This design was run with modified .lib files in place of the original ASAP7 PDK's. Gate delays, capacitances and power were changed (see the excerpt below), so these are not the results of the original ASAP7. The PDK's .lef, .gds and wire RC files are unchanged.

===== src/rtl/mul32_seq_if.sv =====
// Request/result bundle between the execute-stage controller and the sequential multiplier.
interface mul32_seq_if #(
  parameter int unsigned Width = 32
);
  logic             start;
  logic             sign_mode;
  logic [Width-1:0] a;
  logic [Width-1:0] b;
  logic             busy;
  logic             done;
  logic [Width-1:0] hi;
  logic [Width-1:0] lo;

  modport master (
    output start, sign_mode, a, b,
    input  busy, done, hi, lo
  );

  modport slave (
    input  start, sign_mode, a, b,
    output busy, done, hi, lo
  );
endinterface


===== src/rtl/mul32_seq.sv =====
// Multi-cycle shift-and-add multiplier. Operands are reduced to magnitudes at start,
// multiplied unsigned one bit per clock, then the sign is reapplied in a single fix-up step.
module mul32_seq #(
  parameter int unsigned Width = 32
) (
  input logic        clk_i,
  input logic        rst_i,
  mul32_seq_if.slave bus_io
);

  localparam int unsigned CntW = $clog2(Width);
  localparam logic [Width-1:0]   OneW   = 1;
  localparam logic [2*Width-1:0] OneP   = 1;
  localparam logic [CntW-1:0]    CntOne = 1;
  localparam logic [CntW-1:0]    CntMax = CntW'(Width - 1);

  typedef enum logic [1:0] {StIdle, StCalc, StFix, StDone} state_e;

  state_e           state_q, state_d;
  logic [Width-1:0] mag_a_q, mag_a_d;
  logic [Width-1:0] q_q, q_d;
  logic [Width:0]   acc_q, acc_d;
  logic [CntW-1:0]  cnt_q, cnt_d;
  logic             neg_q, neg_d;
  logic [Width-1:0] hi_q, hi_d;
  logic [Width-1:0] lo_q, lo_d;

  logic [Width:0]   sum_ext;
  logic [2*Width-1:0] prod;

  // State and datapath registers; reset abandons any operation in flight.
  always_ff @(posedge clk_i or posedge rst_i) begin
    if (rst_i) begin
      state_q <= StIdle;
      mag_a_q <= '0;
      q_q     <= '0;
      acc_q   <= '0;
      cnt_q   <= '0;
      neg_q   <= 1'b0;
      hi_q    <= '0;
      lo_q    <= '0;
    end else begin
      state_q <= state_d;
      mag_a_q <= mag_a_d;
      q_q     <= q_d;
      acc_q   <= acc_d;
      cnt_q   <= cnt_d;
      neg_q   <= neg_d;
      hi_q    <= hi_d;
      lo_q    <= lo_d;
    end
  end

  // Next-state and datapath step for the current FSM state.
  always_comb begin
    state_d = state_q;
    mag_a_d = mag_a_q;
    q_d     = q_q;
    acc_d   = acc_q;
    cnt_d   = cnt_q;
    neg_d   = neg_q;
    hi_d    = hi_q;
    lo_d    = lo_q;
    sum_ext = '0;
    prod    = '0;

    unique case (state_q)
      StIdle: begin
        if (bus_io.start) begin
          // Magnitude of the most negative value is still representable unsigned.
          mag_a_d = (bus_io.sign_mode && bus_io.a[Width-1]) ? (~bus_io.a + OneW) : bus_io.a;
          q_d     = (bus_io.sign_mode && bus_io.b[Width-1]) ? (~bus_io.b + OneW) : bus_io.b;
          neg_d   = bus_io.sign_mode & (bus_io.a[Width-1] ^ bus_io.b[Width-1]);
          acc_d   = '0;
          cnt_d   = '0;
          state_d = StCalc;
        end
      end

      StCalc: begin
        sum_ext = {1'b0, acc_q[Width-1:0]} + {1'b0, (q_q[0] ? mag_a_q : '0)};
        // Shift {carry, sum, q} right by one; the low product bits migrate into q.
        {acc_d, q_d} = {1'b0, sum_ext, q_q[Width-1:1]};
        cnt_d = cnt_q + CntOne;
        if (cnt_q == CntMax) begin
          state_d = StFix;
        end
      end

      StFix: begin
        prod = {acc_q[Width-1:0], q_q};
        if (neg_q) begin
          prod = ~prod + OneP;
        end
        hi_d    = prod[2*Width-1:Width];
        lo_d    = prod[Width-1:0];
        state_d = StDone;
      end

      StDone: begin
        state_d = StIdle;
      end

      default: begin
        state_d = StIdle;
      end
    endcase
  end

  // Handshake and result outputs decoded from registered state.
  always_comb begin
    bus_io.busy = (state_q == StCalc) || (state_q == StFix);
    bus_io.done = (state_q == StDone);
    bus_io.hi   = hi_q;
    bus_io.lo   = lo_q;
  end

endmodule


===== src/flat_wrapper.sv =====
// flat-port wrapper written by rule: the top's interface ports become plain ports
module mul32_seq_flat 
#(
  parameter int unsigned Width = 32
)
  (clk_i, rst_i, bus_io_start, bus_io_sign_mode, bus_io_a, bus_io_b, bus_io_busy, bus_io_done, bus_io_hi, bus_io_lo);
  mul32_seq_if #(.Width(Width)) bus_io_i ();
  input logic clk_i;
  input logic rst_i;
  input wire logic [$bits(bus_io_i.start)-1:0] bus_io_start;
  input wire logic [$bits(bus_io_i.sign_mode)-1:0] bus_io_sign_mode;
  input wire logic [$bits(bus_io_i.a)-1:0] bus_io_a;
  input wire logic [$bits(bus_io_i.b)-1:0] bus_io_b;
  output wire logic [$bits(bus_io_i.busy)-1:0] bus_io_busy;
  output wire logic [$bits(bus_io_i.done)-1:0] bus_io_done;
  output wire logic [$bits(bus_io_i.hi)-1:0] bus_io_hi;
  output wire logic [$bits(bus_io_i.lo)-1:0] bus_io_lo;
  assign bus_io_i.start = bus_io_start;
  assign bus_io_i.sign_mode = bus_io_sign_mode;
  assign bus_io_i.a = bus_io_a;
  assign bus_io_i.b = bus_io_b;
  assign bus_io_busy = bus_io_i.busy;
  assign bus_io_done = bus_io_i.done;
  assign bus_io_hi = bus_io_i.hi;
  assign bus_io_lo = bus_io_i.lo;
  mul32_seq #(.Width(Width)) u_core (.clk_i(clk_i), .rst_i(rst_i), .bus_io(bus_io_i));
endmodule

===== config.mk =====
export PLATFORM = asap7
export DESIGN_NAME = mul32_seq_flat
export DESIGN_NICKNAME = d
export VERILOG_FILES = /design/src/rtl/mul32_seq_if.sv /design/src/rtl/mul32_seq.sv /design/src/flat_wrapper.sv
export SDC_FILE = /design/constraint.sdc
export NUM_CORES = 1
export LEC_CHECK = 0
export BC_NLDM_LIB_FILES = /design/modified/asap7sc7p5t_AO_RVT_FF_nldm_211120.lib /design/modified/asap7sc7p5t_INVBUF_RVT_FF_nldm_220122.lib /design/modified/asap7sc7p5t_OA_RVT_FF_nldm_211120.lib /design/modified/asap7sc7p5t_SIMPLE_RVT_FF_nldm_211120.lib /design/modified/asap7sc7p5t_SEQ_RVT_FF_nldm_220123.lib
export BUFFER_PORTS_ARGS = -buffer_cell BUFx2_ASAP7_75t_R
export CORE_ASPECT_RATIO = 1.25
export CORE_UTILIZATION = 55
export CORNER = BC
export CTS_CLUSTER_DIAMETER = 50
export DETAILED_ROUTE_END_ITERATION = 16
export GPL_ROUTABILITY_DRIVEN = 0
export GPL_TIMING_DRIVEN = 0
export MAX_ROUTING_LAYER = M5
export PLACE_DENSITY_LB_ADDON = 0.2
export SETUP_SLACK_MARGIN = 15.0
export SYNTH_ARGS = -nofsm -noshare
export SYNTH_HDL_FRONTEND = slang
export SYNTH_SLANG_ARGS = --single-unit

===== constraint.sdc =====
# times in ps, capacitances in fF
create_clock -name clk_i -period 705 [get_ports clk_i]
set_clock_uncertainty 10 [all_clocks]
set_input_delay 141 -clock clk_i [delete_from_list [all_inputs] [get_ports clk_i]]
set_output_delay 141 -clock clk_i [all_outputs]
set_load 3 [all_outputs]

===== asap7_excerpts/config.mk =====
# Excerpt of asap7/config.mk
# A value set with ?= is a default, which the design's own settings replace.
export DONT_USE_CELLS          = *x1p*_ASAP7* *xp*_ASAP7*
export DONT_USE_CELLS          += SDF* ICG*
export MIN_ROUTING_LAYER       ?= M2
export MIN_CLK_ROUTING_LAYER   ?= M4
export MAX_ROUTING_LAYER       ?= M7

===== asap7_excerpts/tech.lef =====
# Excerpt of asap7/lef/asap7_tech_1x_201209.lef
LAYER M2
  TYPE ROUTING ;
  DIRECTION HORIZONTAL ;
  WIDTH 0.018 ;
  PITCH 0.045 0.036 ;
END M2
LAYER M3
  TYPE ROUTING ;
  DIRECTION VERTICAL ;
  PITCH 0.036 ;
  WIDTH 0.018 ;
END M3
LAYER M4
  TYPE ROUTING ;
  DIRECTION HORIZONTAL ;
  PITCH 0.048 ;
  WIDTH 0.024 ;
END M4
LAYER M5
  TYPE ROUTING ;
  DIRECTION VERTICAL ;
  PITCH 0.048 ;
  WIDTH 0.024 ;
END M5
LAYER M6
  TYPE ROUTING ;
  DIRECTION HORIZONTAL ;
  PITCH 0.064 ;
  WIDTH 0.032 ;
END M6
LAYER M7
  TYPE ROUTING ;
  DIRECTION VERTICAL ;
  PITCH 0.064 ;
  WIDTH 0.032 ;
  TYPE ROUTING ;
  DIRECTION VERTICAL ;
END M7
# Excerpt of asap7/lef/asap7sc7p5t_28_R_1x_220121a.lef
SITE asap7sc7p5t
  CLASS CORE ;
  SIZE 0.054 BY 0.270 ;
END asap7sc7p5t

===== asap7_excerpts/setRC.tcl =====
# Excerpt of asap7/setRC.tcl
# Resistance in kohm and capacitance in fF, per um of wire. Final timing uses extracted values instead.
set_layer_rc -layer M2 -resistance 4.62311E-02 -capacitance 1.84542E-01
set_layer_rc -layer M3 -resistance 3.63251E-02 -capacitance 1.53955E-01
set_layer_rc -layer M4 -resistance 2.03083E-02 -capacitance 1.89434E-01
set_layer_rc -layer M5 -resistance 1.93005E-02 -capacitance 1.71593E-01
set_layer_rc -layer M6 -resistance 1.18619E-02 -capacitance 1.76146E-01
set_layer_rc -layer M7 -resistance 1.25311E-02 -capacitance 1.47030E-01
set_wire_rc -signal -resistance 3.23151E-02 -capacitance 1.73323E-01
set_wire_rc -clock -resistance 5.13971E-02 -capacitance 1.44549E-01

===== asap7_excerpts/modified/cells.lib =====
/* modified .lib: these are not the original PDK's values */
/* An excerpt, not the whole library; the values are the modified ones that the flow read. Cells:
   for some kinds of gate, the type with the most total area after synthesis (run 1). It also covers
   part of the worst setup path after layout (run 1). Some of that path's arcs have their delay
   table, with only the index points near the path's slews and loads. Where several tables fit an
   arc's edges, the slowest sets its delay; tables that set no delay on this path are left out. The
   other tables are samples, cut to their first index points. Units and nominal conditions, the same
   in each file, are given once. Other cells, attributes and tables are omitted. */
/* /design/modified/asap7sc7p5t_AO_RVT_FF_nldm_211120.lib (modified) */
library (asap7sc7p5t_AO_RVT_FF_nldm_211120) {
  delay_model : table_lookup;
  capacitive_load_unit (1,ff);
  leakage_power_unit : "1pW";
  time_unit : "1ps";
  voltage_unit : "1V";
  nom_voltage : 0.77;
  lu_table_template (delay_template_7x7_x1) {
    variable_1 : input_net_transition;
    variable_2 : total_output_net_capacitance;
  }
  power_lut_template (power_template_7x7_x1) {
    variable_1 : input_transition_time;
    variable_2 : total_output_net_capacitance;
  }
  cell (AO21x1_ASAP7_75t_R) {
    area : 0.08748;
    leakage_power () {
      value : 58.2307;
    }
    pin (Y) {
      direction : output;
      function : "(A1 * A2) + (B)";
      internal_power () {
        related_pin : "B";
        when : "(!A1 * !A2)";
        rise_power (power_template_7x7_x1) {
          index_1 ("5, 10");
          index_2 ("0.72, 1.44, 2.88");
          values ( \
            "0.114598, 0.119989, 0.124665", \
            "0.109095, 0.113532, 0.118371" \
          );
        }
      }
    }
    pin (A1) {
      direction : input;
      capacitance : 0.551807;
    }
    pin (A2) {
      direction : input;
      capacitance : 0.564414;
    }
    pin (B) {
      direction : input;
      capacitance : 0.564672;
    }
  }
  cell (AO32x1_ASAP7_75t_R) {
    area : 0.11664;
    pin (Y) {
      direction : output;
      function : "(A1 * A2 * A3) + (B1 * B2)";
      timing () {
        related_pin : "A3";
        timing_sense : positive_unate;
        timing_type : combinational;
        when : "(A1 * A2 * !B1 * !B2)";
        cell_rise (delay_template_7x7_x1) {
          index_1 ("5, 10");
          index_2 ("0.72, 1.44, 2.88");
          values ( \
            "16.427, 18.8516, 23.0382", \
            "17.1239, 19.552, 23.7449" \
          );
        }
      }
    }
    pin (A1) {
      direction : input;
      capacitance : 0.49478;
    }
    pin (A2) {
      direction : input;
      capacitance : 0.418066;
    }
    pin (A3) {
      direction : input;
      capacitance : 0.460529;
    }
    pin (B1) {
      direction : input;
      capacitance : 0.432459;
    }
    pin (B2) {
      direction : input;
      capacitance : 0.394349;
    }
  }
}
/* /design/modified/asap7sc7p5t_INVBUF_RVT_FF_nldm_220122.lib (modified) */
library (asap7sc7p5t_INVBUF_RVT_FF_nldm_211120) {
  lu_table_template (delay_template_7x7_x1) {
    variable_1 : input_net_transition;
    variable_2 : total_output_net_capacitance;
  }
  cell (BUFx2_ASAP7_75t_R) {
    area : 0.0729;
    leakage_power () {
      value : 87.8484;
    }
    pin (Y) {
      direction : output;
      function : "A";
      timing () {
        related_pin : "A";
        timing_sense : positive_unate;
        timing_type : combinational;
        cell_fall (delay_template_7x7_x1) {
          index_1 ("10, 20, 40");
          index_2 ("2.88, 5.76, 11.52");
          values ( \
            "10.3471, 12.6188, 16.7827", \
            "12.2276, 14.501, 18.6396", \
            "15.158, 17.5088, 21.7018" \
          );
        }
      }
    }
    pin (A) {
      direction : input;
      capacitance : 0.588583;
    }
  }
  cell (INVx1_ASAP7_75t_R) {
    area : 0.04374;
    leakage_power () {
      value : 22.179;
    }
    pin (Y) {
      direction : output;
      function : "!A";
      timing () {
        related_pin : "A";
        timing_sense : negative_unate;
        timing_type : combinational;
        cell_fall (delay_template_7x7_x1) {
          index_1 ("20, 40");
          index_2 ("2.88, 5.76, 11.52");
          values ( \
            "7.8974, 11.6871, 18.9395", \
            "10.2819, 14.9874, 22.4988" \
          );
        }
      }
    }
    pin (A) {
      direction : input;
      capacitance : 0.499113;
    }
  }
}
/* /design/modified/asap7sc7p5t_OA_RVT_FF_nldm_211120.lib (modified) */
library (asap7sc7p5t_OA_RVT_FF_nldm_211120) {
  lu_table_template (delay_template_7x7_x1) {
    variable_1 : input_net_transition;
    variable_2 : total_output_net_capacitance;
  }
  cell (OA21x2_ASAP7_75t_R) {
    area : 0.10206;
    leakage_power () {
      value : 89.9787;
    }
    pin (Y) {
      direction : output;
      function : "(A1 * B) + (A2 * B)";
      timing () {
        related_pin : "A1";
        timing_sense : positive_unate;
        timing_type : combinational;
        cell_rise (delay_template_7x7_x1) {
          index_1 ("5, 10");
          index_2 ("1.44, 2.88");
          values ( \
            "14.0443, 16.3166", \
            "15.3566, 17.6295" \
          );
        }
      }
    }
    pin (A1) {
      direction : input;
      capacitance : 0.618357;
    }
    pin (A2) {
      direction : input;
      capacitance : 0.64849;
    }
    pin (B) {
      direction : input;
      capacitance : 0.636321;
    }
  }
}
/* /design/modified/asap7sc7p5t_SIMPLE_RVT_FF_nldm_211120.lib (modified) */
library (asap7sc7p5t_SIMPLE_RVT_FF_nldm_250407) {
  lu_table_template (delay_template_7x7) {
    variable_1 : input_net_transition;
    variable_2 : total_output_net_capacitance;
  }
  power_lut_template (power_template_7x7) {
    variable_1 : input_transition_time;
    variable_2 : total_output_net_capacitance;
  }
  cell (AND2x2_ASAP7_75t_R) {
    area : 0.08748;
    cell_leakage_power : 70.3699;
    leakage_power () {
      value : 70.3699;
    }
    pin (Y) {
      direction : output;
      function : "(A * B)";
      timing () {
        related_pin : "A";
        timing_sense : positive_unate;
        timing_type : combinational;
        cell_fall (delay_template_7x7) {
          index_1 ("10, 20, 40");
          index_2 ("1.44, 2.88, 5.76");
          values ( \
            "10.5535, 11.9975, 14.455", \
            "12.682, 14.1268, 16.5869", \
            "16.0522, 17.5607, 20.0744" \
          );
        }
      }
    }
    pin (A) {
      direction : input;
      capacitance : 0.520285;
    }
    pin (B) {
      direction : input;
      capacitance : 0.53085;
    }
  }
  cell (FAx1_ASAP7_75t_R) {
    area : 0.20412;
    pin (CON) {
      direction : output;
      function : "(!A * !B) + (!A * !CI) + (!B * !CI)";
      timing () {
        related_pin : "B";
        timing_sense : negative_unate;
        timing_type : combinational;
        when : "(!A * CI)";
        cell_rise (delay_template_7x7) {
          index_1 ("5, 10");
          index_2 ("2.88, 5.76");
          values ( \
            "16.3043, 25.4325", \
            "17.2008, 26.3709" \
          );
        }
      }
    }
    pin (SN) {
      direction : output;
      function : "(A * B * !CI) + (A * !B * CI) + (!A * B * CI) + (!A * !B * !CI)";
    }
    pin (A) {
      direction : input;
      capacitance : 1.67549;
    }
    pin (B) {
      direction : input;
      capacitance : 1.83842;
    }
    pin (CI) {
      direction : input;
      capacitance : 1.35406;
    }
  }
  cell (MAJx2_ASAP7_75t_R) {
    area : 0.13122;
    cell_leakage_power : 162.831;
    leakage_power () {
      value : 162.831;
    }
    pin (Y) {
      direction : output;
      function : "(A * B) + (A * C) + (B * C)";
    }
    pin (A) {
      direction : input;
      capacitance : 0.541273;
    }
    pin (B) {
      direction : input;
      capacitance : 1.02557;
    }
    pin (C) {
      direction : input;
      capacitance : 0.883189;
    }
  }
  cell (NAND2x1_ASAP7_75t_R) {
    area : 0.08748;
    cell_leakage_power : 85.4367;
    leakage_power () {
      value : 85.4367;
    }
    pin (Y) {
      direction : output;
      function : "(!A) + (!B)";
      timing () {
        related_pin : "A";
        timing_sense : negative_unate;
        timing_type : combinational;
        cell_rise (delay_template_7x7) {
          index_1 ("5, 10");
          index_2 ("0.72, 1.44, 2.88");
          values ( \
            "4.65296, 5.85432, 8.18958", \
            "5.63639, 6.84492, 9.19608" \
          );
        }
      }
    }
    pin (A) {
      direction : input;
      capacitance : 0.917133;
    }
    pin (B) {
      direction : input;
      capacitance : 0.918467;
    }
  }
  cell (NOR2x1_ASAP7_75t_R) {
    area : 0.08748;
    cell_leakage_power : 35.3221;
    leakage_power () {
      value : 35.3221;
    }
    pin (Y) {
      direction : output;
      function : "(!A * !B)";
      timing () {
        related_pin : "A";
        timing_sense : negative_unate;
        timing_type : combinational;
        cell_rise (delay_template_7x7) {
          index_1 ("5, 10");
          index_2 ("0.72, 1.44, 2.88");
          values ( \
            "4.05001, 5.1776, 7.38302", \
            "4.77748, 5.94106, 8.15752" \
          );
        }
      }
    }
    pin (A) {
      direction : input;
      capacitance : 0.936918;
    }
    pin (B) {
      direction : input;
      capacitance : 0.949603;
    }
  }
  cell (OR3x1_ASAP7_75t_R) {
    area : 0.08748;
    cell_leakage_power : 98.289;
    leakage_power () {
      value : 98.289;
    }
    pin (Y) {
      direction : output;
      function : "(A) + (B) + (C)";
      timing () {
        related_pin : "A";
        timing_sense : positive_unate;
        timing_type : combinational;
        cell_rise (delay_template_7x7) {
          index_1 ("5, 10, 20");
          index_2 ("0.72, 1.44");
          values ( \
            "7.78871, 9.41156", \
            "8.88592, 10.5108", \
            "10.3846, 12.0329" \
          );
        }
      }
    }
    pin (A) {
      direction : input;
      capacitance : 0.496808;
    }
    pin (B) {
      direction : input;
      capacitance : 0.466022;
    }
    pin (C) {
      direction : input;
      capacitance : 0.491164;
    }
  }
  cell (TIEHIx1_ASAP7_75t_R) {
    area : 0.04374;
    cell_leakage_power : 1.08106;
    leakage_power () {
      value : 1.08106;
    }
    pin (H) {
      direction : output;
      function : "1";
    }
  }
  cell (XNOR2x2_ASAP7_75t_R) {
    area : 0.16038;
    cell_leakage_power : 131.21;
    leakage_power () {
      value : 131.21;
    }
    pin (Y) {
      direction : output;
      function : "(A * B) + (!A * !B)";
      internal_power () {
        related_pin : "B";
        rise_power (power_template_7x7) {
          index_1 ("5, 10, 20");
          index_2 ("1.44, 2.88, 5.76");
          values ( \
            "0.845632, 0.858977, 0.870302", \
            "0.837553, 0.8501, 0.862118", \
            "0.832656, 0.845453, 0.857584" \
          );
        }
      }
    }
    pin (A) {
      direction : input;
      capacitance : 1.17964;
    }
    pin (B) {
      direction : input;
      capacitance : 1.10563;
    }
  }
  cell (XOR2x2_ASAP7_75t_R) {
    area : 0.16038;
    pin (Y) {
      direction : output;
      function : "(A * !B) + (!A * B)";
      timing () {
        related_pin : "A";
        timing_sense : non_unate;
        timing_type : combinational;
        cell_rise (delay_template_7x7) {
          index_1 ("10, 20");
          index_2 ("1.44, 2.88, 5.76");
          values ( \
            "18.971, 20.9705, 24.3683", \
            "20.9416, 22.9428, 26.3427" \
          );
        }
      }
    }
    pin (A) {
      direction : input;
      capacitance : 1.08545;
    }
    pin (B) {
      direction : input;
      capacitance : 1.1791;
    }
  }
}
/* /design/modified/asap7sc7p5t_SEQ_RVT_FF_nldm_220123.lib (modified) */
library (asap7sc7p5t_SEQ_RVT_FF_nldm_220123) {
  lu_table_template (delay_template_7x7) {
    variable_1 : input_net_transition;
    variable_2 : total_output_net_capacitance;
  }
  power_lut_template (passive_power_template_7x1) {
    variable_1 : input_transition_time;
  }
  cell (DFFASRHQNx1_ASAP7_75t_R) {
    area : 0.37908;
    leakage_power () {
      value : 169.697;
    }
    pin (QN) {
      direction : output;
      function : "IQN";
      timing () {
        related_pin : "CLK";
        timing_sense : non_unate;
        timing_type : rising_edge;
        cell_rise (delay_template_7x7) {
          index_1 ("5, 10");
          index_2 ("5.76, 11.52");
          values ( \
            "40.308, 52.1614", \
            "41.4068, 53.2868" \
          );
        }
      }
    }
    pin (CLK) {
      direction : input;
      capacitance : 0.533341;
      internal_power () {
        when : "(!D * !RESETN * !SETN * !QN)";
        rise_power (passive_power_template_7x1) {
          index_1 ("5, 10, 20");
          values ( \
            "0.18063, 0.178016, 0.175485" \
          );
        }
      }
    }
    pin (D) {
      direction : input;
      capacitance : 0.660835;
    }
    pin (RESETN) {
      direction : input;
      capacitance : 0.851084;
    }
    pin (SETN) {
      direction : input;
      capacitance : 1.23433;
    }
    ff (IQN,IQNN) {
      clear : "!SETN";
      clocked_on : "CLK";
      next_state : "!D";
      preset : "!RESETN";
    }
  }
}

Results with the modified .lib:
## Word-level counts from Yosys, hierarchy flattened

Index checks and enable logic that the tools add are counted.

- Bits in registers: 168
- Input bits: 68
- Output and inout port bits: 66
- Word-level logic and storage cells: 45

- $add $sub $neg: 5
- Equality and inequality tests: 6
- Mux-type cells: 13
- Bitwise gates (word level): 5
- Reduce and logical (&&, ||, !) cells: 8

Operators with widths:

| cell | count |
|---|---|
| two-way mux 32 bit | 5 |
| case mux 32 bit (2 select lines) | 2 |
| adder 32 x 1 -> 32 bit, second input constant | 2 |
| adder 64 x 1 -> 64 bit, second input constant | 1 |
| two-way mux 64 bit | 1 |
| inverter 32 bit | 2 |
| inverter 64 bit | 1 |
| adder 32 x 32 -> 33 bit | 1 |
| case mux 5 bit (2 select lines) | 1 |
| case mux 2 bit (4 select lines) | 1 |
| AND reduction 2 bit | 3 |
| adder 5 x 1 -> 5 bit, second input constant | 1 |
| == test 5 bit, second input constant | 1 |
| two-way mux 5 bit | 1 |
| == test 2 bit, second input constant | 2 |
| two-way mux 2 bit | 2 |
| == test 2 x 1 -> 1 bit, second input constant | 1 |
| logical AND 1 bit | 2 |
| zero test 2 bit | 1 |
| inequality test 2 x 1 -> 1 bit, second input constant | 1 |
| inequality test 2 bit, second input constant | 1 |
| nonzero test 2 bit | 1 |
| AND 1 bit | 1 |
| logical OR 1 bit | 1 |
| bitwise XOR 1 bit | 1 |

## Depth between registers and ports, before layout

Gate-level depths: netlist (run 1).

- Word-level depth: 5
- Depth in mapped cells: 13
- Gate-level depth less buffers: 11

## Worst setup path before layout (run 1)

No wires, ideal clock.

- Path type: input to register
- Start point: input bus_io_b[3]
- End point: register u_core.q_q[27]
- Setup time: 10.6 ps
- Data arrival time: 318.8 ps
- Required time: 684.4 ps
- Path slack: 365.6 ps
- Cell stages on the path: 10
- Path buffers: 2
- Cells stage by stage: OR4x1 -> OR5x1 -> OR5x1 -> BUFx2 -> OR4x1 -> BUFx3 -> OA21x2 -> XOR2x2 -> AO21x1 -> AO22x2

- Word-level cells in the longest chain between the ends: 5

RTL lines:

| item | line | RTL |
|---|---|---|
| start, declared | flat_wrapper.sv:13 | `input wire logic [$bits(bus_io_i.b)-1:0] bus_io_b;` |
| inverter 32 bit | mul32_seq.sv:72 | `q_d = (bus_io.sign_mode && bus_io.b[Width-1]) ? (~bus_io.b + OneW) : bus_io.b;` |
| adder 32 x 1 -> 32 bit | mul32_seq.sv:72 |  |
| two-way mux 32 bit | mul32_seq.sv:72 |  |
| two-way mux 32 bit | mul32_seq.sv:69 | `if (bus_io.start) begin` |
| case mux 32 bit (2 select lines) | mul32_seq.sv:67 | `unique case (state_q)` |
| end signal, assigned | mul32_seq.sv:45 | `q_q <= q_d;` |
| end, declared | mul32_seq.sv:21 | `logic [Width-1:0] q_q, q_d;` |

No other way between the ends. The select of a mux whose other input is x is not followed.
A chain may end at the register's enable or synchronous reset.

## Worst setup path after layout (run 1)

- Start point: register u_core.q_q[0]
- End point: register u_core.acc_q[19]

- Word-level cells in the longest chain between the ends: 3

RTL lines:

| item | line | RTL |
|---|---|---|
| two-way mux 32 bit | mul32_seq.sv:81 | `sum_ext = {1'b0, acc_q[Width-1:0]} + {1'b0, (q_q[0] ? mag_a_q : '0)};` |
| adder 32 x 32 -> 33 bit | mul32_seq.sv:81 |  |
| case mux 32 bit (2 select lines) | mul32_seq.sv:67 |  |
| end signal, assigned | mul32_seq.sv:37 | `acc_q <= '0;` |
| end signal, assigned | mul32_seq.sv:46 | `acc_q <= acc_d;` |
| end, declared | mul32_seq.sv:22 | `logic [Width:0] acc_q, acc_d;` |

No other way between the ends.

## Cells and area after synthesis (run 1), for the excerpt's cell types

Instances and area:

| cell type | count | area of all instances (um^2) |
|---|---|---|
| DFFASRHQNx1 | 168 | 63.685 |
| AO21x1 | 171 | 14.959 |
| XNOR2x2 | 83 | 13.312 |
| XOR2x2 | 76 | 12.189 |
| OA21x2 | 104 | 10.614 |
| AND2x2 | 116 | 10.148 |
| BUFx2 | 102 | 7.436 |
| INVx1 | 130 | 5.686 |
| OR3x1 | 60 | 5.249 |
| NAND2x1 | 52 | 4.549 |
| AO32x1 | 38 | 4.432 |
| NOR2x1 | 50 | 4.374 |
| MAJx2 | 14 | 1.837 |
| FAx1 | 1 | 0.204 |
| TIEHIx1 | 1 | 0.044 |
| other types (28) | 313 | 36.654 |
| all cells | 1479 | 195.372 |

## Worst setup path after layout (run 1), arc by arc

Extracted parasitics: loads include the wires, and delays are computed at the effective capacitance, not at the whole load.

- Path type: register to register
- Clock arrival at the launching flip-flop: 38.9 ps

Arc by arc:

| cell type | pins | edge in and out | wire delay to the input (ps) | input slew (ps) | fanout | load (fF) | arc delay (ps) |
|---|---|---|---|---|---|---|---|
| DFFASRHQNx1 | CLK to QN | rise to rise | 0.0 | 8.8 | 6 | 6.71 | 42.2 |
| INVx1 | A to Y | rise to fall | 2.1 | 37.7 | 3 | 2.99 | 10.1 |
| BUFx2 | A to Y | fall to fall | 0.2 | 13.1 | 10 | 8.42 | 14.2 |
| BUFx2 | A to Y | fall to fall | 0.3 | 16.0 | 10 | 9.01 | 14.7 |
| AND2x2 | A to Y | fall to fall | 0.8 | 17.3 | 2 | 4.07 | 14.4 |
| FAx1 | B to CON | fall to rise | 0.2 | 9.3 | 4 | 4.80 | 23.0 |
| AOI221x1 | B1 to Y | rise to fall | 0.5 | 43.5 | 1 | 0.68 | 17.9 |
| AO221x1 | A2 to Y | fall to fall | 0.1 | 21.2 | 2 | 2.04 | 27.2 |
| AO32x1 | A1 to Y | fall to fall | 0.2 | 15.1 | 3 | 2.73 | 26.1 |
| AO21x2 | A2 to Y | fall to fall | 0.2 | 17.9 | 4 | 3.61 | 22.8 |
| AO32x2 | A2 to Y | fall to fall | 0.4 | 13.5 | 5 | 4.89 | 31.6 |
| AO221x1 | B2 to Y | fall to fall | 1.0 | 19.7 | 1 | 1.63 | 25.7 |
| XOR2x2 | A to Y | fall to rise | 0.1 | 12.9 | 1 | 0.60 | 18.4 |
| AO32x1 | A3 to Y | rise to rise | 0.0 | 4.9 | 1 | 0.79 | 16.6 |

- Data arrival time: 349.9 ps
- Required time: 725.2 ps
- Path slack: 375.3 ps

Results with the modified .lib:
==> results of run 1 <==
==> cell usage after synthesis (3+ instances only) <==
cell / count / area, sq um
OA22x2: 7 / 1.02
OAI21x1: 37 / 4.32
AO32x1: 38 / 4.43
AND4x1: 34 / 3.47
AND3x1: 69 / 6.04
INVx1: 130 / 5.69
NOR3x1: 7 / 1.12
OR2x2: 34 / 2.97
OA222x2: 20 / 3.50
OR4x1: 12 / 1.22
AOI211x1: 3 / 0.525
NAND3x1: 4 / 0.642
BUFx2: 102 / 7.44
AO211x2: 3 / 0.700
NAND2x1: 52 / 4.55
OR5x1: 5 / 0.583
AND5x1: 13 / 1.52
XNOR2x2: 83 / 13.3
OAI22x1: 18 / 2.62
AOI21x1: 14 / 1.63
AO21x1: 171 / 15.0
DFFASRHQNx1: 168 / 63.7
NOR2x1: 50 / 4.37
XOR2x2: 76 / 12.2
OR3x1: 60 / 5.25
AND2x2: 116 / 10.1
OA211x2: 10 / 1.17
MAJx2: 14 / 1.84
AO221x1: 7 / 1.02
OA21x2: 104 / 10.6
==> registers in the layout (all words and copies together), names as in the netlist <==
name / count
u_core.state_q: 2
u_core.q_q: 32
u_core.bus_io.lo: 32
u_core.mag_a_q: 32
u_core.acc_q: 32
u_core.bus_io.hi: 32
u_core.cnt_q: 5
u_core.neg_q: 1
==> through the flow <==
| stage | total power (W) | setup WS [ps] | instance area [sq um] |
|---|---|---|---|
| floorplan | 0.00206 | 366 | 203 |
| global placement | 0.00237 | 298 | 217 |
| detailed placement | 0.00239 | 345 | 218 |
| CTS | 0.00272 | 376 | 224 |
| global route | 0.00283 | 370 | 224 |
| finish | 0.00274 | 375 | 224 |
==> layout make-up <==
type                    count  area [sq um]  share of cell area [%]
multi-input cells        1075           118                    52.9
clock buffers              22          4.59                    2.05
well taps                 154          4.49                    2.01
inverters                 130          5.70                    2.55
plain buffers             105          7.76                    3.47
clock inverters            10          1.52                   0.678
tie cells                 168          7.35                    3.29
flip-flops and latches    168          63.7                    28.5
repair buffers            135          10.3                    4.62
==> final timing paths <==
kind / startpoint / end
setup / recovery: u_core.q_q[0] / u_core.acc_q[19]
hold / removal: u_core.cnt_q[2] / u_core.cnt_q[2]
setup reg to reg: u_core.q_q[0] / u_core.acc_q[19]
hold reg to reg: u_core.cnt_q[2] / u_core.cnt_q[2]
max in group asynchronous: rst_i / u_core.mag_a_q[16]
min in group asynchronous: rst_i / u_core.bus_io.hi[8]
==> power by group <==
| part | switching (W) | total [W] | internal (W) |
|---|---|---|---|
| registers | 0.000152 | 0.000475 | 0.000323 |
| logic | 0.00106 | 0.00194 | 0.000878 |
| clock network | 0.000149 | 0.000328 | 0.000179 |
==> cell families after synthesis <==
family | synth area share, %
simple gates | 21.4
compound gates | 24.9
buf+inv | 6.88
flops | 32.6
xor+xnor | 13.1
fa+ha+maj | 1.04
other cells | 0.0224
==> metal layers <==
layer  vias to the layer above  part of all wire [%]
M6                           0                     0
M2                        8531                    32
M3                        1096                    55
M1                        5635                     -
M5                           0                   3.4
M7                           -                     0
M4                         125                   9.8
==> impl_metrics.toml, run 1 <==
[global_route]
grtUsagem2_pct = 28.4
busiest_layer = "M3"
grt-ovfl-total = 0
grtUsagem3_pct = 32.0
grt_max_degree = 67
grt_util_m4_pct = 2.50
grt_first_pass_wirelength_mm = 7.48
grtUsageTotal_pct = 18.0
grt_pass1_vias = 13700

[placement]
io_buffer_count = 133
placed_cells = 1935
place_hpwl_mm = 3.95

[power]
ir_drop_v = 0.00291
cellPowerDensity_mw_per_mm2 = 12200
p_leak_nw = 113

[setup_path]
worstPathArrival_ps = 350
r2r_slack_ps = 375
critPathCaptureType = "flip-flop"
crit_fanout = 10
cp-start-kind = "flip-flop"
ff2ff_path_depth = 13
cp_num_buf_inv = 3
crit_required_ps = 725
crit_family = "compound AO/OA/AOI/OAI gates"
max_stage_delay_ps = 42
cp.depth = 13
cp_cell_sequence = "INVx1 > BUFx2 > BUFx2 > AND2x2 > FAx1 > AOI221x1 > AO221x1 > AO32x1 > AO21x2 > AO32x2 > AO221x1 > XOR2x2 > AO32x1"
path_class = "flip-flop to flip-flop"
critPathSlowestCell = "DFFASRHQNx1"

[logic_synthesis]
synth_area_sq_um = 195
synthesis.instances = 1479
yosys_warnings = 1
syn_area_per_cell_sq_um = 0.132
synth_cell_type_count = 43
ys_seq_area_share_pct = 32.6
async_flop_share_pct = 100
synth-main-ff-cell = "DFFASRHQNx1"
ys_ff_latch = 168

[clock_network]
cts_resized = 0
clkSlewWorstSetupHoldPaths_ps = 9
h-tree-depth = 4
cts_setup_buffers = 0
cts_tree = "built"
insertion_delay_ps = 43
cts.sinks = 168
clock_path_buffers = 2
root_buffer = "BUFx4"
holdBufCountCts = 0
cts_made_buffers = 17

[min_path]
hp-class = "flip-flop to flip-flop"
holdPathStages = 1

[detailed_routing]
post_drt_wl_per_cell_microns = 2.53
wl_m3_mm = 2.72
vias = 15400
wl_m4_microns = 488
wirelength_mm = 4.97
wirelength_m2_mm = 1.59
first_iter_violations = 375
drc = 0
routed_via_density = 7.82
firstDrtPassIters = 4
drtAntennaViolNets = 0

[final_layout]
mostFrequentLayoutCell = "BUFx2"
post_route_cells_drive_above_1_share_pct = 41.1
fill_cells = 1918
most-common-layout-cells = "235 x BUFx2, 171 x AO21x1, 168 x DFFASRHQNx1, 168 x TIEHIx1, 131 x INVx1"
synthToLayoutAreaGrowth_pct = 14.5
utilization_pct = 64.0
fin_nets = 1869
instances_no_fill = 1967
antenna_cells = 0

[floorplanning]
die_width_microns = 18.9
rows = 77
io_pins = 134
initial_core_util_pct = 56.0
dieArea_sq_um = 435
coreArea_sq_um = 349
dieHeight_microns = 23.1

[timing]
relSlewSlack_pct = 61.8
setup_viol = 0
fmax_mhz = 3030
holdWs_ps = 21.9
final_max_slew_viol_count = 0
final_hold_viol_count = 0
max_slew.worst_pin.slew_ps = 122
min_period_ps = 330
fin_setup_tns_ps = 0
rsz0062_at_grt = "false"
fin_crit_sh_pct = 46.8

[run_status]
outcome = "finished clean"

[run]
drv_cap = 0
Note: power is estimated with default switching activity, not from simulation.
==> run 2, diff against run 1 <==
- ABC_AREA: unset -> 1
- clock period: 705 -> 270 ps (I/O delays scaled with it)
Results with the modified .lib:
==> impl_metrics.toml, run 2 <==
[detailed_routing]
post_drt_wl_per_cell_microns = 2.04
wirelength_m2_mm = 1.86
wirelength_mm = 5.23
drtAntennaViolNets = 0
first_iter_violations = 264
wl_m4_microns = 378
vias = 16900
highest_layer = "M5"
drc = 0
firstDrtPassIters = 4
wl_m3_mm = 2.86
routed_via_density = 6.59

[global_route]
grt_pass1_vias = 16000
grtUsageTotal_pct = 16.1
grt-ovfl-total = 0
grt_first_pass_wirelength_mm = 8.20
grt_max_degree = 65

[placement]
place_hpwl_mm = 4.50
io_buffer_count = 133

[timing]
max_slew.worst_pin.slew_ps = 155
rsz0062_at_grt = "false"
fin_crit_sh_pct = 83.6
relSlewSlack_pct = 51.7
fin_setup_tns_ps = 0
fmax_mhz = 4430
final_max_slew_viol_count = 0
setup_viol = 0
final_hold_viol_count = 0
min_period_ps = 226

[floorplanning]
coreArea_sq_um = 431
dieArea_sq_um = 523
io_pins = 134
dieHeight_microns = 25.3
rows = 86
die_width_microns = 20.7
initial_core_util_pct = 55.5

[logic_synthesis]
syn_area_per_cell_sq_um = 0.116
synthesis.instances = 2057
synth_cell_type_count = 39
yosys.area.top_type = "DFFASRHQNx1"
post-synth-top-area-fraction_pct = 26.6
synth_area_sq_um = 239
ys_seq_area_share_pct = 26.6
ys_top_cells_by_count = "516 x NAND2x1, 330 x INVx1, 310 x NOR2x1"
synth.most_common_cell = "NAND2x1"
ys_ff_latch = 168
yosys_warnings = 1
synth-main-ff-cell = "DFFASRHQNx1"
ys_top_cells_by_area = "DFFASRHQNx1 27%, NAND2x1 19%, NOR2x1 11%, NAND3x1 6.3%, INVx1 6.0%"
async_flop_share_pct = 100

[clock_network]
cts_resized = 0
h-tree-depth = 4
root_buffer = "BUFx8"
cts_tree = "built"
cts.sinks = 168
clock_path_buffers = 2
clkSlewWorstSetupHoldPaths_ps = 7
cts_made_buffers = 17
holdBufCountCts = 0
insertion_delay_ps = 38
cts_setup_buffers = 0

[setup_path]
worstPathArrival_ps = 162
r2r_slack_ps = 79
path_class = "flip-flop to primary output"
rr_startpoint = "u_core.q_q[0]"
critPathCaptureType = "primary output"
crit_required_ps = 206
crit_fanout = 10
ff2ff_path_depth = 18
timing.rr.end = "u_core.acc_q[29]"
cp-start-kind = "flip-flop"

[final_layout]
mostFrequentLayoutCell = "NAND2x1"
post_route_cells_drive_above_1_share_pct = 20.3
antenna_cells = 0
fill_cells = 2497
most-common-layout-cells = "516 x NAND2x1, 329 x INVx1, 310 x NOR2x1, 186 x BUFx2"
fin_nets = 2447
synthToLayoutAreaGrowth_pct = 13.0

[power]
p_leak_nw = 145
cellPowerDensity_mw_per_mm2 = 24800
power_w = 0.00672
ir_drop_v = 0.00944

[min_path]
hp-class = "flip-flop to flip-flop"
min_from = "u_core.bus_io.hi[15]"
worstHoldEndpoint = "u_core.bus_io.hi[15]"
holdPathStages = 1

[run_status]
outcome = "finished clean"

[run]
drv_cap = 0
[run 2: changes by cell type in the layout (fill, tap and decap cells not counted), moves of 73 or more]
cell	before	now
AND2x2	116	23
INVx1	131	329
NAND2x1	52	516
NAND3x1	4	94
NOR2x1	50	310
OA21x2	104	24
XNOR2x2	83	10
[run 2: area by class of cell]
cell class / count / area (sq um) / area share (%)
multi-input combinational: 1477 / 154 / 57.1
clock inverter: 10 / 1.97 / 0.728
tap: 172 / 5.02 / 1.85
inverter: 349 / 15.6 / 5.76
clock buffer: 22 / 6.53 / 2.42
sequential: 168 / 63.7 / 23.5
tie: 168 / 7.35 / 2.72
buffer: 62 / 5.47 / 2.02
timing repair buffer: 135 / 10.3 / 3.82
[run 2: worst max-delay path by stage]
| stage | start | slack, ps | cells after the start | end |
|---|---|---|---|---|
| 2_1_floorplan | rst_i | 20 | 1 | u_core.acc_q[0] |
| 3_3_place_gp | rst_i | -63 | 2 | u_core.mag_a_q[7] |
| 3_5_place_dp | bus_io_a[0] | 79 | 13 | u_core.mag_a_q[24] |
| 4_1_cts | u_core.state_q[1] | 40 | 8 | bus_io_busy |
| 5_1_grt | u_core.state_q[1] | 35 | 8 | bus_io_busy |
| 6_report | u_core.state_q[1] | 44 | 8 | bus_io_busy |
[run 2: critical path, cell delays in order (launching register included)]
cell and delay [ps]:
DFFASRHQNx1 27, BUFx2 12, INVx1 4, NOR2x1 17, INVx1 7, BUFx2 15, BUFx2 19, NAND2x1 10
BUFx2 10
[run 2: layer usage]
layer,up-vias,track usage (%)
M2,9300,26.4
M5,0,2.62
M1,6720,-
M6,0,-
M7,-,-
M3,768,28.3
M4,92,2.01
[run 2: report_power, final]
| part | switching (W) | internal (W) | total [W] |
|---|---|---|---|
| registers | 0.000378 | 0.000775 | 0.00115 |
| logic | 0.00281 | 0.00162 | 0.00443 |
| clock network | 0.000458 | 0.000676 | 0.00113 |
[run 2: cell families (layout without fill, tap and decap cells)]
| group | after synthesis | after routing | synth area share (%) |
|---|---|---|---|
| AND/OR/NAND/NOR | 1125 | 1125 | 47.0 |
| XOR/XNOR | 91 | 91 | 6.14 |
| adder cells (fa/ha/maj) | 6 | 6 | 0.360 |
| flip-flops | 168 | 168 | 26.6 |
| AO/OA/AOI/OAI | 255 | 255 | 11.1 |
| other | 1 | 168 | 0.0183 |
| buffers and inverters | 411 | 578 | 8.79 |
[run 2: through the flow]
step	instances	hold slack (ps)	instance area (sq um)	util [%]	setup WS (ps)
2_1_floorplan	2224	16.7	247	-	19.6
3_3_place_gp	2529	18.0	261	60.6	-63.0
3_5_place_dp	2531	17.9	262	60.7	78.7
4_1_cts	2563	16.4	270	62.7	39.9
5_1_grt	2563	17.4	270	62.7	35.1
6_report	2563	17.6	270	62.7	44.2
==> run 3, diff against run 2 <==
- clock period: 270 -> 200 ps (I/O delays scaled with it)
Results with the modified .lib:
==> impl_metrics.toml, run 3 (synthesis results as in run 2) <==
[timing]
fmax_mhz = 5580
min_period_ps = 179
final_max_slew_viol_count = 0
max_slew.worst_pin.slew_ps = 136
rsz0062_at_grt = "true"
relSlewSlack_pct = 57.6
setup_viol = 0
final_hold_viol_count = 0
fin_setup_tns_ps = 0
holdWs_ps = 1.41
fin_crit_sh_pct = 89.6

[clock_network]
cts_tree = "built"
cts_made_buffers = 17
cts.sinks = 168
clkSlewWorstSetupHoldPaths_ps = 6
insertion_delay_ps = 39
clock_path_buffers = 2
root_buffer = "BUFx8"
h-tree-depth = 4

[global_route]
grt-ovfl-total = 0
grtUsageTotal_pct = 16.1
grt_pass1_vias = 16000
grt_max_degree = 66
grt_first_pass_wirelength_mm = 8.19

[run_status]
outcome = "finished clean"

[setup_path]
cp_num_buf_inv = 6
path_common_cell = "INVx1"
max_stage_delay_ps = 27
cp_cell_sequence = "BUFx3 > INVx1 > NOR2x2 > INVx1 > BUFx4f > BUFx12f > NAND2x1 > BUFx2"
critPathCaptureType = "primary output"
crit_family = "buffers and inverters"
cp-start-kind = "flip-flop"
critPathSlowestCell = "DFFASRHQNx1"
crit_required_ps = 150
crit_fanout = 10
worstPathArrival_ps = 129
path_class = "flip-flop to primary output"
r2r_slack_ps = 24

[power]
power_w = 0.00902
ir_drop_v = 0.0107
p_leak_nw = 146
cellPowerDensity_mw_per_mm2 = 33300

[floorplanning]
die_width_microns = 20.7
initial_core_util_pct = 55.5
dieArea_sq_um = 523
coreArea_sq_um = 431
dieHeight_microns = 25.3
io_pins = 134
rows = 86

[detailed_routing]
routed_via_density = 6.60
vias = 17000
wirelength_mm = 5.26
post_drt_wl_per_cell_microns = 2.05
drtAntennaViolNets = 0
first_iter_violations = 234
firstDrtPassIters = 3
drc = 0

[final_layout]
synthToLayoutAreaGrowth_pct = 13.2
antenna_cells = 0
mostFrequentLayoutCell = "NAND2x1"
fill_cells = 2466
instances_no_fill = 2571
most-common-layout-cells = "516 x NAND2x1, 330 x INVx1, 309 x NOR2x1, 183 x BUFx2"
fin_nets = 2456
post_route_cells_drive_above_1_share_pct = 20.6

[placement]
place_hpwl_mm = 4.49
io_buffer_count = 133
placed_cells = 2531

[min_path]
hp-class = "primary input to async pin"

[run]
drv_cap = 0
## run 3: worst reg2reg max path: cells and delay by family, from the launching register on
family	cells	stage delay, ps
DFF	1	27
buffers and inverters	5	42
adders and majority gates	1	9
and+or+nand+nor	13	77
## run 3: power breakdown
group	leakage [nW]	switching (W)	internal, W	total (W)
Combinational	122	0.00382	0.00223	0.00606
Sequential	16.6	0.000499	0.00105	0.00155
Clock	6.62	0.000589	0.000833	0.00142
## run 3: final timing paths
check | startpoint | to | cells past startpoint
max reg2reg | u_core.q_q[0] | u_core.acc_q[29] | 19
min in group clk_i | bus_io_a[28] | u_core.mag_a_q[28] | 4
max in group asynchronous | rst_i | u_core.cnt_q[1] | 3
min | rst_i | u_core.bus_io.hi[20] | 2
min reg2reg | u_core.mag_a_q[16] | u_core.mag_a_q[16] | 1
max | u_core.state_q[1] | bus_io_busy | 8
## run 3: through the flow
step	setup WS, ps	cell area (sq um)	util, %
final	20.7	271	62.8
after global routing	14.8	271	62.8
after CTS	10.8	270	62.6
after detailed placement	15.1	262	60.7
after global placement	0.879	261	60.6
after floorplan	30.3	247	-
## run 3: final cells by class
| cell class | count | area [sq um] | area share (%) |
|---|---|---|---|
| buffer | 62 | 5.72 | 2.11 |
| clock buffer | 20 | 5.98 | 2.21 |
| clock inverter | 11 | 1.85 | 0.684 |
| inverter | 349 | 15.6 | 5.76 |
| multi-input combinational | 1477 | 155 | 57.1 |
| sequential | 168 | 63.7 | 23.5 |
| tap | 172 | 5.02 | 1.85 |
| tie | 168 | 7.35 | 2.71 |
| timing repair buffer | 144 | 11.1 | 4.11 |
## run 3: per-layer routing
layer  GRT usage [%]  vias up  routed length [microns]
M1                 -     6738                        -
M2              26.8     9302                     1880
M3              28.3      829                     2880
M4              1.55       88                      370
M5              2.64        0                      135
M6                 -        0                        0
M7                 -        -                        0
## run 3: repair_timing
action / 4_1_cts / 5_1_grt
pin swaps: 0 / 6
hold buffers: 0 / 0
gates resized for setup: 4 / 5
endpoints found under the setup margin: 6 / 3
gates cloned: 0 / 0
setup buffers: 3 / 6
